--- config.mk ---
export PLATFORM = ihp-sg13g2
export DESIGN_NAME = game_row_shifter
export DESIGN_NICKNAME = d
export VERILOG_FILES = /design/src/rtl/game_pkg.sv /design/src/rtl/game_cell_counter.sv /design/src/rtl/game_row_shifter.sv
export SDC_FILE = /design/constraint.sdc
export NUM_CORES = 1
export LEC_CHECK = 0
export ABC_CLOCK_PERIOD_IN_PS = 4000
export BUFFER_PORTS_ARGS = -buffer_cell sg13g2_buf_4
export CAP_MARGIN = 20
export CORE_UTILIZATION = 40
export CTS_CLUSTER_SIZE = 5
export DETAILED_ROUTE_END_ITERATION = 12
export PLACE_DENSITY = 0.59
export SETUP_SLACK_MARGIN = 0.3
export SYNTH_ARGS = -nofsm -noshare
export SYNTH_HDL_FRONTEND = slang
export SYNTH_SLANG_ARGS = --single-unit
export TNS_END_PERCENT = 10
--- constraint.sdc ---
create_clock -name clk -period 4 [get_ports clk]
set_input_delay 0.2 -clock clk [delete_from_list [all_inputs] [get_ports clk]]
set_output_delay 0.2 -clock clk [all_outputs]
set_load 0.01 [all_outputs]
--- src/rtl/game_pkg.sv ---
// Shared board geometry, cell/index types and the row-shifter state encoding.
package game_pkg;

  localparam int unsigned BOARD_W = 10;
  localparam int unsigned BOARD_H = 20;
  localparam int unsigned CELL_W  = 3;
  localparam int unsigned X_W     = $clog2(BOARD_W);
  localparam int unsigned Y_W     = $clog2(BOARD_H);

  typedef logic [CELL_W-1:0] cell_t;
  typedef logic [X_W-1:0]    x_t;
  typedef logic [Y_W-1:0]    y_t;

  typedef enum logic [2:0] {
    ST_IDLE = 3'd0,
    ST_RD   = 3'd1,
    ST_WR   = 3'd2,
    ST_ZERO = 3'd3,
    ST_DONE = 3'd4
  } shift_state_t;

endpackage

--- src/rtl/game_cell_counter.sv ---
// Column up-counter and row down-counter walking the board during a row shift.
// Exposes both current and next values so the owner can register addresses
// that line up with the state being entered.
module game_cell_counter
  import game_pkg::*;
(
  input  logic clk,
  input  logic rst_n,
  input  logic i_x_clr,
  input  logic i_x_inc,
  input  logic i_y_load,
  input  y_t   i_y_val,
  input  logic i_y_dec,
  output x_t   o_x,
  output x_t   o_x_nxt,
  output y_t   o_y,
  output y_t   o_y_nxt,
  output logic o_x_last,
  output logic o_y_eq_1
);

  x_t r_x;
  y_t r_y;
  x_t w_x_nxt;
  y_t w_y_nxt;

  assign o_x      = r_x;
  assign o_y      = r_y;
  assign o_x_nxt  = w_x_nxt;
  assign o_y_nxt  = w_y_nxt;
  assign o_x_last = (r_x == x_t'(BOARD_W - 1));
  assign o_y_eq_1 = (r_y == y_t'(1));

  // Next-value logic; neither counter ever steps past its bound.
  always_comb begin
    w_x_nxt = r_x;
    w_y_nxt = r_y;
    if (i_x_clr) begin
      w_x_nxt = '0;
    end else if (i_x_inc && !o_x_last) begin
      w_x_nxt = r_x + x_t'(1);
    end
    if (i_y_load) begin
      w_y_nxt = i_y_val;
    end else if (i_y_dec && (r_y != '0)) begin
      w_y_nxt = r_y - y_t'(1);
    end
  end

  // Counter registers.
  always_ff @(posedge clk or negedge rst_n) begin
    if (!rst_n) begin
      r_x <= '0;
      r_y <= '0;
    end else begin
      r_x <= w_x_nxt;
      r_y <= w_y_nxt;
    end
  end

endmodule

--- src/rtl/game_row_shifter.sv ---
// Collapses the board above a cleared row: every row above row_y moves down one,
// row 0 is blanked, then shift_done is raised until the checker acknowledges.
module game_row_shifter
  import game_pkg::*;
(
  input  logic  clk,
  input  logic  reset,
  input  logic  clear,
  input  logic  reset_shifter,
  input  y_t    row_y,
  output x_t    rd_x,
  output y_t    rd_y,
  input  cell_t rd_data,
  output logic  wr_en,
  output x_t    wr_x,
  output y_t    wr_y,
  output cell_t wr_data,
  output logic  busy,
  output logic  shift_done
);

  shift_state_t r_state;
  logic         r_wr_en;
  logic         r_busy;
  logic         r_shift_done;
  x_t           r_rd_x;
  x_t           r_wr_x;
  y_t           r_rd_y;
  y_t           r_wr_y;
  cell_t        r_wr_data;

  logic w_x_clr;
  logic w_x_inc;
  logic w_y_load;
  logic w_y_dec;
  logic w_x_last;
  logic w_y_eq_1;
  logic w_ry_oob;
  x_t   w_x;
  x_t   w_x_nxt;
  y_t   w_y;
  y_t   w_y_nxt;

  assign w_ry_oob = (32'(row_y) >= BOARD_H);

  game_cell_counter u_cnt (
    .clk      (clk),
    .rst_n    (reset),
    .i_x_clr  (w_x_clr),
    .i_x_inc  (w_x_inc),
    .i_y_load (w_y_load),
    .i_y_val  (row_y),
    .i_y_dec  (w_y_dec),
    .o_x      (w_x),
    .o_x_nxt  (w_x_nxt),
    .o_y      (w_y),
    .o_y_nxt  (w_y_nxt),
    .o_x_last (w_x_last),
    .o_y_eq_1 (w_y_eq_1)
  );

  // Counter steering: x walks each row, y steps up the board after each row.
  always_comb begin
    w_x_clr  = 1'b0;
    w_x_inc  = 1'b0;
    w_y_load = 1'b0;
    w_y_dec  = 1'b0;
    case (r_state)
      ST_IDLE: begin
        if (clear) begin
          w_x_clr  = 1'b1;
          w_y_load = !w_ry_oob && (row_y != '0);
        end
      end
      ST_WR: begin
        if (!w_x_last) begin
          w_x_inc = 1'b1;
        end else begin
          w_x_clr = 1'b1;
          w_y_dec = !w_y_eq_1;
        end
      end
      ST_ZERO: begin
        if (w_x_last) begin
          w_x_clr = 1'b1;
        end else begin
          w_x_inc = 1'b1;
        end
      end
      default: ;
    endcase
  end

  // State machine with registered outputs set on entry to each state.
  always_ff @(posedge clk or negedge reset) begin
    if (!reset) begin
      r_state      <= ST_IDLE;
      r_wr_en      <= 1'b0;
      r_busy       <= 1'b0;
      r_shift_done <= 1'b0;
      r_rd_x       <= '0;
      r_rd_y       <= '0;
      r_wr_x       <= '0;
      r_wr_y       <= '0;
      r_wr_data    <= '0;
    end else begin
      case (r_state)
        ST_IDLE: begin
          if (clear) begin
            r_busy <= 1'b1;
            if (w_ry_oob) begin
              r_state      <= ST_DONE;
              r_shift_done <= 1'b1;
            end else if (row_y == '0) begin
              r_state   <= ST_ZERO;
              r_wr_en   <= 1'b1;
              r_wr_x    <= w_x_nxt;
              r_wr_y    <= '0;
              r_wr_data <= '0;
            end else begin
              r_state <= ST_RD;
              r_rd_x  <= w_x_nxt;
              r_rd_y  <= w_y_nxt - y_t'(1);
            end
          end
        end
        ST_RD: begin
          r_state <= ST_WR;
          r_wr_en <= 1'b1;
          r_wr_x  <= w_x;
          r_wr_y  <= w_y;
        end
        ST_WR: begin
          r_wr_data <= rd_data;
          if (!w_x_last || !w_y_eq_1) begin
            // y_nxt is at least 1 here, so the source row never underflows
            r_state <= ST_RD;
            r_wr_en <= 1'b0;
            r_rd_x  <= w_x_nxt;
            r_rd_y  <= w_y_nxt - y_t'(1);
          end else begin
            r_state   <= ST_ZERO;
            r_wr_x    <= w_x_nxt;
            r_wr_y    <= '0;
            r_wr_data <= '0;
          end
        end
        ST_ZERO: begin
          if (w_x_last) begin
            r_state      <= ST_DONE;
            r_wr_en      <= 1'b0;
            r_shift_done <= 1'b1;
          end else begin
            r_wr_x <= w_x_nxt;
          end
        end
        ST_DONE: begin
          if (reset_shifter || !clear) begin
            r_state      <= ST_IDLE;
            r_shift_done <= 1'b0;
            r_busy       <= 1'b0;
          end
        end
        default: r_state <= ST_IDLE;
      endcase
    end
  end

  assign rd_x       = r_rd_x;
  assign rd_y       = r_rd_y;
  assign wr_en      = r_wr_en;
  assign wr_x       = r_wr_x;
  assign wr_y       = r_wr_y;
  assign busy       = r_busy;
  assign shift_done = r_shift_done;
  // RAM data arrives in the WR cycle itself, so it is forwarded straight through.
  assign wr_data    = (r_state == ST_WR) ? rd_data : r_wr_data;

endmodule

==> flow_metrics.py, run 1 <==
metrics = {
    "routing": {
        "dr.pass1.iters": 4,
        "drt_iter0_markers": 107,
        "drt-wirelength-per-cell_um": 24.55,
        "wl_metal4_um": 168,
        "antenna_left": 0,
        "vias_per_cell": 6.218,
        "route.metal3.wl_um": 2973,
        "dr_total_vias": 1598,
        "wl_metal2_um": 3169,
        "drt-total-wl_um": 6310,
        "route.detailed.drc": 0,
    },
    "synthesis": {
        "synth.avg_cell_area_um2": 16.96,
        "synth_area_um2": 3511,
        "ys.flop_type": "dfrbpq_1",
        "ys_ff_latch": 36,
        "netlist_instances": 207,
        "synth_nets": 219,
        "synth_cell_types": 29,
        "ys_warn_count": 1,
        "yosysSeqAreaShare_pct": 50.24,
    },
    "place": {
        "dpl-instance-area_um2": 3975,
        "numPortBuffers": 35,
        "dp_hpwl_um": 4981,
        "gp_congestion": 0.4739,
    },
    "clock_tree": {
        "cts_hold_buf": 0,
        "cts_made_buffers": 9,
        "clock_path_buffers": 2,
        "cts_resized": 0,
        "insertion_delay_ps": 230,
        "clkTransAtPathRegs_ps": 50,
        "cts-htree-levels": 3,
        "cts_root_buf": "buf_4",
        "clkSinkCount": 36,
        "cts_tree": "built",
        "postCtsSetupBuffers": 0,
    },
    "job": {
        "max_cap_violations": 0,
    },
    "timing": {
        "clock_skew_ps": 8.630,
        "hold_viol": 0,
        "drv_fanout": 0,
        "fmax_mhz": 570.1,
        "grt_setup_unrepaired": "false",
        "layout_min_cycle_time_ps": 1754,
        "tightest_slew_ps": 364.5,
        "finalSetupViolCount": 0,
        "setup_tns_ps": 0,
        "maxSlewViolCount": 0,
        "period_share_pct": 43.85,
        "timing.slew.headroom_pct": 85.46,
    },
    "worst_setup_path": {
        "cpLargestDelayFamily": "simple AND/OR/NAND/NOR gates",
        "path_cells": "buf_1, nor2_2, and2_1, and2_1, buf_1, a22oi_1, nor4_2, xor2_1, mux2_1",
        "crit_buf_inv": 2,
        "crit_type": "flip-flop to flip-flop",
        "cp.required_ps": 4110,
        "end_kind": "flip-flop",
        "crit_fanout": 8,
        "startpoint": "r_state[1]$_DFFE_PN0P_",
        "start_kind": "flip-flop",
        "r2r-start": "r_state[1]$_DFFE_PN0P_",
        "critPathMaxStageDelay_ps": 220,
        "critPathSlowestCell": "and2_1",
        "crit_arrival_ps": 1870,
    },
    "final_layout": {
        "antenna_cells": 0,
        "multiInputGateArea_um2": 1555,
        "syn2layout_area_growth_pct": 17.57,
        "regArea_um2": 1764,
        "fillCellCount": 493,
        "final_area_um2": 4128,
        "mostFrequentLayoutCells": "44 x buf_4, 36 x dfrbpq_1, 23 x nor2_1",
        "fin_nets": 267,
        "drive_above_1_share_pct": 19.84,
        "finish.utilization_pct": 48.86,
        "layout_commonest_cell": "buf_4",
    },
    "floorplan": {
        "core-area_um2": 8448,
        "start_util_pct": 41.56,
        "placementRows": 24,
        "pin_count": 36,
        "die_area_um2": 16560,
        "nWellTaps": 0,
        "fp.dieH_um": 128.7,
        "fp.dieW_um": 128.7,
    },
    "global_routing": {
        "grt_overflow": 0,
        "grt_pass1_wl_um": 10050,
        "grt_pass1_vias": 1644,
        "grt.total_usage_pct": 5.566,
        "antenna_found_initial": 0,
        "grt_max_degree": 9,
    },
    "status": {
        "status": "completed",
    },
    "power": {
        "leakagePower_nw": 293.5,
        "ir_drop_v": 0.003330,
        "cellPowerDensity_nw_per_um2": 373.1,
    },
    "hold_path": {
        "min_path_type": "input pin to flip-flop",
        "hold_start": "rd_data[1]",
    },
}
## worst paths after layout
check,endpoint,slack (ps),depth (start not counted)
min in group asynchronous,wr_y[4]$_DFFE_PN0P_,200,1
max reg2reg,rd_y[4]$_DFFE_PN0P_,2250,9
max,rd_y[4]$_DFFE_PN0P_,2250,9
min reg2reg,r_wr_data[0]$_DFFE_PN0P_,280,2
min,r_wr_data[1]$_DFFE_PN0P_,150,3
max in group asynchronous,rd_x[1]$_DFFE_PN0P_,3240,3
## cells in the mapped netlist, types with 3 or more instances
library cell	instances	area [um2]
nand3_1	5	45.36
nand2b_1	5	45.36
nor3_1	8	72.58
dfrbpq_1	36	1764
xnor2_1	5	72.58
a21o_1	3	38.10
nand4_1	3	32.66
inv_1	14	76.20
a22oi_1	14	151.9
nor2b_2	3	38.10
nor2_1	23	166.9
nand2_1	10	72.58
o21ai_1	12	108.9
or2_1	3	27.22
and2_1	8	72.58
nor2b_1	3	27.22
a21oi_1	21	190.5
mux2_1	14	254.0
buf_2	3	27.22
## flip-flops by register name, summed over array words and instances (netlist names)
name,cells
r_state,3
wr_en,1
r_wr_data,3
rd_y,5
wr_y,5
rd_x,4
wr_x,4
shift_done,1
u_cnt.o_y,5
u_cnt.o_x,4
busy,1
## stage by stage
step / setup WS [ps] / total power, mW / hold WS, ps / instances
2_1_floorplan: 2638 / 1.176 / 259.8 / 207
3_3_place_gp: 2345 / 1.384 / 277.5 / 244
6_report: 2246 / 1.540 / 150.6 / 257
3_5_place_dp: 2260 / 1.386 / 274.9 / 244
5_1_grt: 2100 / 1.643 / 129.5 / 257
4_1_cts: 2244 / 1.559 / 135.6 / 257
## worst min-delay path, stage by stage
cell	delay, ps
buf_4	60
nand3_1	30
nand2_1	40
## where the power goes
part / switching [mW] / internal (mW)
clock: 0.0825 / 0.0853
combinational: 0.282 / 0.296
sequential: 0.0778 / 0.716
## metal layers
layer   vias to the layer above  GRT usage (%)  share of wire, %
Metal5                        -              0                 0
Metal4                        0              0               2.7
Metal3                       31          9.219                47
Metal2                      721          13.54                50
Metal1                      846              -                 -
## layout make-up
type | count | share of cell area (%)
clock buffers | 9 | 3.165
clock inverters | 4 | 0.5275
inverters | 14 | 1.846
multi-input cells | 149 | 37.67
flip-flops and latches | 36 | 42.73
repair buffers | 45 | 14.07
## cells by family (layout without fill, tap and decap cells)
| logic type | Yosys count | after routing | share of synthesized area, % |
|---|---|---|---|
| AO/OA/AOI/OAI | 50 | 50 | 13.94 |
| XOR/XNOR | 6 | 6 | 2.481 |
| buffers and inverters | 22 | 72 | 5.479 |
| flip-flops | 36 | 36 | 50.24 |
| multiplexers | 14 | 14 | 7.236 |
| AND/OR/NAND/NOR | 79 | 79 | 20.62 |
Note: power is estimated with default switching activity, not from simulation.
==> inputs of run 2 (changes only) <==
ABC_CLOCK_PERIOD_IN_PS = 1500   (was 4000)
PLACE_DENSITY = 0.61   (was 0.59)
clock period = 1.5 ns   (was 4 ns; I/O delays follow)
==> flow_metrics.py, run 2 (same netlist as run 1, synthesis figures left out) <==
metrics = {
    "worst_setup_path": {
        "crit_arrival_ps": 1390,
        "critPathMaxStageDelay_ps": 190,
        "cp.required_ps": 1620,
        "path_cells": "nor2b_2, nand4_1, buf_1, buf_2, nor3_2, nor3_1, a21o_1, xor2_1, mux2_1",
        "crit_fanout": 4,
        "crit_type": "flip-flop to flip-flop",
        "critPathSlowestCell": "dfrbpq_2",
        "crit_buf_inv": 2,
        "start_kind": "flip-flop",
        "cpLargestDelayFamily": "simple AND/OR/NAND/NOR gates",
        "end_kind": "flip-flop",
    },
    "floorplan": {
        "die_area_um2": 16560,
        "pin_count": 36,
        "nWellTaps": 0,
        "core-area_um2": 8448,
        "start_util_pct": 41.56,
        "placementRows": 24,
        "fp.dieH_um": 128.7,
        "fp.dieW_um": 128.7,
    },
    "clock_tree": {
        "cts_made_buffers": 9,
        "insertion_delay_ps": 230,
        "cts_root_buf": "buf_4",
        "cts_tree": "built",
        "cts-htree-levels": 3,
        "clkTransAtPathRegs_ps": 50,
        "clock_path_buffers": 2,
        "clkSinkCount": 36,
    },
    "timing": {
        "layout_min_cycle_time_ps": 1275,
        "period_share_pct": 85.01,
        "tightest_slew_ps": 321.4,
        "setup_tns_ps": 0,
        "finalSetupViolCount": 0,
        "grt_setup_unrepaired": "true",
        "timing.slew.headroom_pct": 87.18,
        "hold_viol": 0,
        "maxSlewViolCount": 0,
        "clock_skew_ps": 7.228,
        "drv_fanout": 0,
        "fmax_mhz": 784.3,
    },
    "power": {
        "ir_drop_v": 0.008311,
        "pwr-share-clk_pct": 10.9,
        "switching_share_pct": 29.38,
        "pwr-share-comb_pct": 41.3,
        "p_seq_share_pct": 47.8,
        "internal_power_mw": 3.119,
        "cellPowerDensity_nw_per_um2": 981.0,
        "switching_power_mw": 1.298,
        "leakagePower_nw": 270.1,
    },
    "final_layout": {
        "fillCellCount": 497,
        "antenna_cells": 0,
        "drive_above_1_share_pct": 26.17,
        "layout_commonest_cell": "buf_4",
        "syn2layout_area_growth_pct": 28.27,
        "mostFrequentLayoutCells": "45 x buf_4, 39 x buf_1, 30 x dfrbpq_1",
        "fin_nets": 305,
        "final_area_um2": 4503,
    },
    "place": {
        "gp_congestion": 0.4875,
        "numPortBuffers": 35,
        "dpl-instance-area_um2": 4104,
        "dp_hpwl_um": 5156,
    },
    "global_routing": {
        "antenna_found_initial": 0,
        "grt_pass1_vias": 1846,
        "grt_pass1_wl_um": 11370,
        "grt.total_usage_pct": 6.274,
        "grt_overflow": 0,
        "grt_max_degree": 9,
    },
    "routing": {
        "drt-total-wl_um": 7014,
        "dr.pass1.iters": 4,
        "drt-wirelength-per-cell_um": 23.54,
        "antenna_left": 0,
        "vias_per_cell": 5.799,
        "dr_total_vias": 1728,
        "drt_iter0_markers": 78,
        "route.detailed.drc": 0,
    },
    "status": {
        "status": "completed",
    },
    "job": {
        "max_cap_violations": 0,
    },
    "hold_path": {
        "min_path_type": "input pin to flip-flop",
    },
}
==> run 2: changes by cell type in the layout (fill, tap and decap cells not counted), sizes merged <==
cell  previous run  this run
buf             54        95
==> run 2: path summary, 6_finish.rpt <==
| kind | start | end | slack, ps | cells after the start |
|---|---|---|---|---|
| min | rd_data[1] | r_wr_data[1]$_DFFE_PN0P_ | 20 | 3 |
| max reg2reg | r_state[1]$_DFFE_PN0P_ | rd_y[4]$_DFFE_PN0P_ | 220 | 9 |
| max | r_state[1]$_DFFE_PN0P_ | rd_y[4]$_DFFE_PN0P_ | 220 | 9 |
| min in group asynchronous | reset | wr_y[3]$_DFFE_PN0P_ | 60 | 1 |
| max in group asynchronous | reset | r_wr_data[2]$_DFFE_PN0P_ | 1020 | 3 |
| min reg2reg | r_wr_data[1]$_DFFE_PN0P_ | r_wr_data[1]$_DFFE_PN0P_ | 280 | 2 |
==> run 2: worst register-to-register path, stage by stage, from the launching register on <==
cell	delay (ps)
dfrbpq_2	190
nor2b_2	130
nand4_1	190
buf_1	110
buf_2	80
nor3_2	60
nor3_1	40
a21o_1	130
xor2_1	110
mux2_1	120
==> run 2: power by group through the flow <==
stage / Sequential, mW / Combinational, mW / Clock, mW
after global routing: 2.15 / 2.01 / 0.545
after global placement: 2.13 / 1.62 / 0
after floorplan: 2.12 / 1.02 / 0
after detailed placement: 2.14 / 1.63 / 0
after CTS: 2.11 / 1.80 / 0.497
final: 2.11 / 1.82 / 0.483
==> run 2: final cells by class <==
type	instances	area (um2)	area share [%]
multi-input cells	149	1593	35.37
flip-flops and latches	36	1774	39.40
clock buffers	12	152.4	3.384
repair buffers	83	883.6	19.62
clock inverters	4	21.77	0.4835
inverters	14	78.02	1.732
==> run 2: what timing repair did <==
item / 4_1_cts / 5_1_grt
pin swaps: 14 / 5
setup endpoints to repair: 21 / 24
endpoints found under the hold margin: 0 / 0
setup buffers: 18 / 3
gates resized for setup: 19 / 2
hold buffers: 0 / 0
==> run 2: per-stage QoR <==
stage / hold WS, ps / power, mW / setup WS (ps) / std cells / util [%]
floorplan: 172.0 / 3.138 / 184.5 / 207 / -
global placement: 246.2 / 3.758 / 162.3 / 261 / 48.58
detailed placement: 250.9 / 3.765 / 156.0 / 261 / 48.58
CTS: 9.960 / 4.405 / 256.3 / 295 / 52.94
global route: 0.6975 / 4.706 / 156.3 / 298 / 53.31
finish: 17.85 / 4.418 / 224.9 / 298 / 53.31
==> run 2: metal layers <==
layer | wire length [um] | vias to the layer above | global-route usage, % | share of wire (%)
Metal1 | - | 931 | - | -
Metal4 | 159 | 0 | 0.2020 | 2.3
Metal5 | 0 | - | 0 | 0
Metal3 | 3068 | 35 | 9.835 | 44
Metal2 | 3786 | 762 | 15.79 | 54
==> inputs of run 3 (changes only) <==
CORE_ASPECT_RATIO = 0.9   (was default)
CTS_CLUSTER_DIAMETER = 150   (was default)
==> flow_metrics.py, run 3 (same netlist as run 1, synthesis figures left out) <==
metrics = {
    "routing": {
        "drt-total-wl_um": 6911,
        "route.detailed.drc": 0,
        "dr.pass1.iters": 4,
        "drt_iter0_markers": 106,
        "antenna_left": 0,
        "drt-wirelength-per-cell_um": 23.27,
        "vias_per_cell": 5.848,
        "dr_total_vias": 1737,
    },
    "status": {
        "status": "completed",
    },
    "clock_tree": {
        "insertion_delay_ps": 230,
        "clock_path_buffers": 2,
        "cts_root_buf": "buf_4",
        "cts_made_buffers": 9,
        "cts-htree-levels": 3,
        "clkSinkCount": 36,
        "cts_tree": "built",
        "clkTransAtPathRegs_ps": 40,
    },
    "global_routing": {
        "antenna_found_initial": 0,
        "grt_pass1_wl_um": 11170,
        "grt_overflow": 0,
        "grt.total_usage_pct": 6.030,
        "grt_pass1_vias": 1842,
        "grt_max_degree": 9,
    },
    "floorplan": {
        "core-area_um2": 8555,
        "fp.dieW_um": 133.8,
        "die_area_um2": 16570,
        "placementRows": 23,
        "start_util_pct": 41.04,
        "pin_count": 36,
        "fp.dieH_um": 123.9,
        "nWellTaps": 0,
    },
    "timing": {
        "setup_tns_ps": 0,
        "fmax_mhz": 784.3,
        "hold_viol": 0,
        "timing.slew.headroom_pct": 86.47,
        "clock_skew_ps": 4.572,
        "maxSlewViolCount": 0,
        "tightest_slew_ps": 339.2,
        "finalSetupViolCount": 0,
        "grt_setup_unrepaired": "true",
        "layout_min_cycle_time_ps": 1275,
        "drv_fanout": 0,
        "period_share_pct": 85.00,
    },
    "worst_setup_path": {
        "rr_worst_depth": 8,
        "cp.depth": 8,
        "end_kind": "flip-flop",
        "critPathSlowestCell": "dfrbpq_2",
        "cp.required_ps": 1610,
        "path_cells": "nor2b_2, buf_2, nand4_1, a22oi_1, and2_1, nor4_2, xor2_1, mux2_1",
        "crit_arrival_ps": 1380,
        "crit_type": "flip-flop to flip-flop",
        "critPathMaxStageDelay_ps": 200,
        "crit_buf_inv": 1,
        "crit_fanout": 4,
        "start_kind": "flip-flop",
        "cpLargestDelayFamily": "simple AND/OR/NAND/NOR gates",
    },
    "final_layout": {
        "drive_above_1_share_pct": 26.60,
        "antenna_cells": 0,
        "fin_nets": 307,
        "mostFrequentLayoutCells": "45 x buf_4, 37 x buf_1, 28 x dfrbpq_1",
        "layout_commonest_cell": "buf_4",
        "syn2layout_area_growth_pct": 29.15,
        "fillCellCount": 485,
    },
    "place": {
        "dp_hpwl_um": 5031,
        "numPortBuffers": 35,
        "gp_congestion": 0.4650,
    },
    "power": {
        "leakagePower_nw": 280.1,
        "ir_drop_v": 0.01130,
        "finalPower_mw": 4.426,
        "cellPowerDensity_nw_per_um2": 976.1,
    },
    "hold_path": {
        "min_path_cells": 3,
        "min_path_type": "input pin to flip-flop",
    },
    "job": {
        "max_cap_violations": 0,
    },
}
[run 3: final timing paths]
check	slack (ps)	start	endpoint
worst max register to register	230	r_state[1]$_DFFE_PN0P_	rd_y[4]$_DFFE_PN0P_
min in group asynchronous	70	reset	u_cnt.o_y[1]$_DFF_PN0_
worst max-delay path	230	r_state[1]$_DFFE_PN0P_	rd_y[4]$_DFFE_PN0P_
worst min-delay path	10	rd_data[1]	r_wr_data[1]$_DFFE_PN0P_
max in group asynchronous	1070	reset	wr_x[3]$_DFFE_PN0P_
worst min register to register	280	r_wr_data[1]$_DFFE_PN0P_	r_wr_data[1]$_DFFE_PN0P_
[run 3: final cells by class]
class | count | area [um2] | share of cell area (%)
sequential | 36 | 1778 | 39.22
timing repair buffer | 85 | 936.2 | 20.65
clock buffer | 9 | 130.6 | 2.881
clock inverter | 4 | 21.77 | 0.4802
inverter | 14 | 76.20 | 1.681
multi-input combinational | 149 | 1591 | 35.09
[run 3: metal layers]
metal	GRT usage [%]	up-vias	routed length, um
Metal3	10.09	23	3173
Metal1	-	930	-
Metal2	14.33	784	3575
Metal5	0	-	0
Metal4	0.1392	0	162
[run 3: per-stage QoR]
stage	utilization (%)	hold WS, ps	setup WS, ps	std cells	area [um2]
6_report	53.00	14.77	225.0	297	4534
3_3_place_gp	47.80	247.3	155.1	259	4090
2_1_floorplan	-	172.0	184.5	207	3513
4_1_cts	52.43	6.159	246.7	293	4485
3_5_place_dp	47.80	248.6	108.9	259	4090
5_1_grt	53.00	3.614	108.3	297	4534
[run 3: what timing repair did]
action,CTS,global route
pin swaps,15,3
resized for setup,21,3
endpoints found under the setup margin,21,29
cloned,0,0
hold buffers,0,1
setup buffers,21,3
endpoints found under the hold margin,0,1
[run 3: worst register-to-register path, delay by kind of cell, from the launching register on]
family / cells / stage delay [ps]
and+or+nand+nor: 4 / 470
DFF: 1 / 200
AOI/OAI and AO/OA: 1 / 160
muxes: 1 / 130
buffers and inverters: 1 / 100
xor gates and xnor gates: 1 / 100
[run 3: power breakdown]
group          internal, mW  switching, mW  total (mW)
logic                 0.981          0.872        1.85
clock network         0.228          0.225       0.453
registers              1.93          0.191        2.12
total                  3.14           1.29        4.43
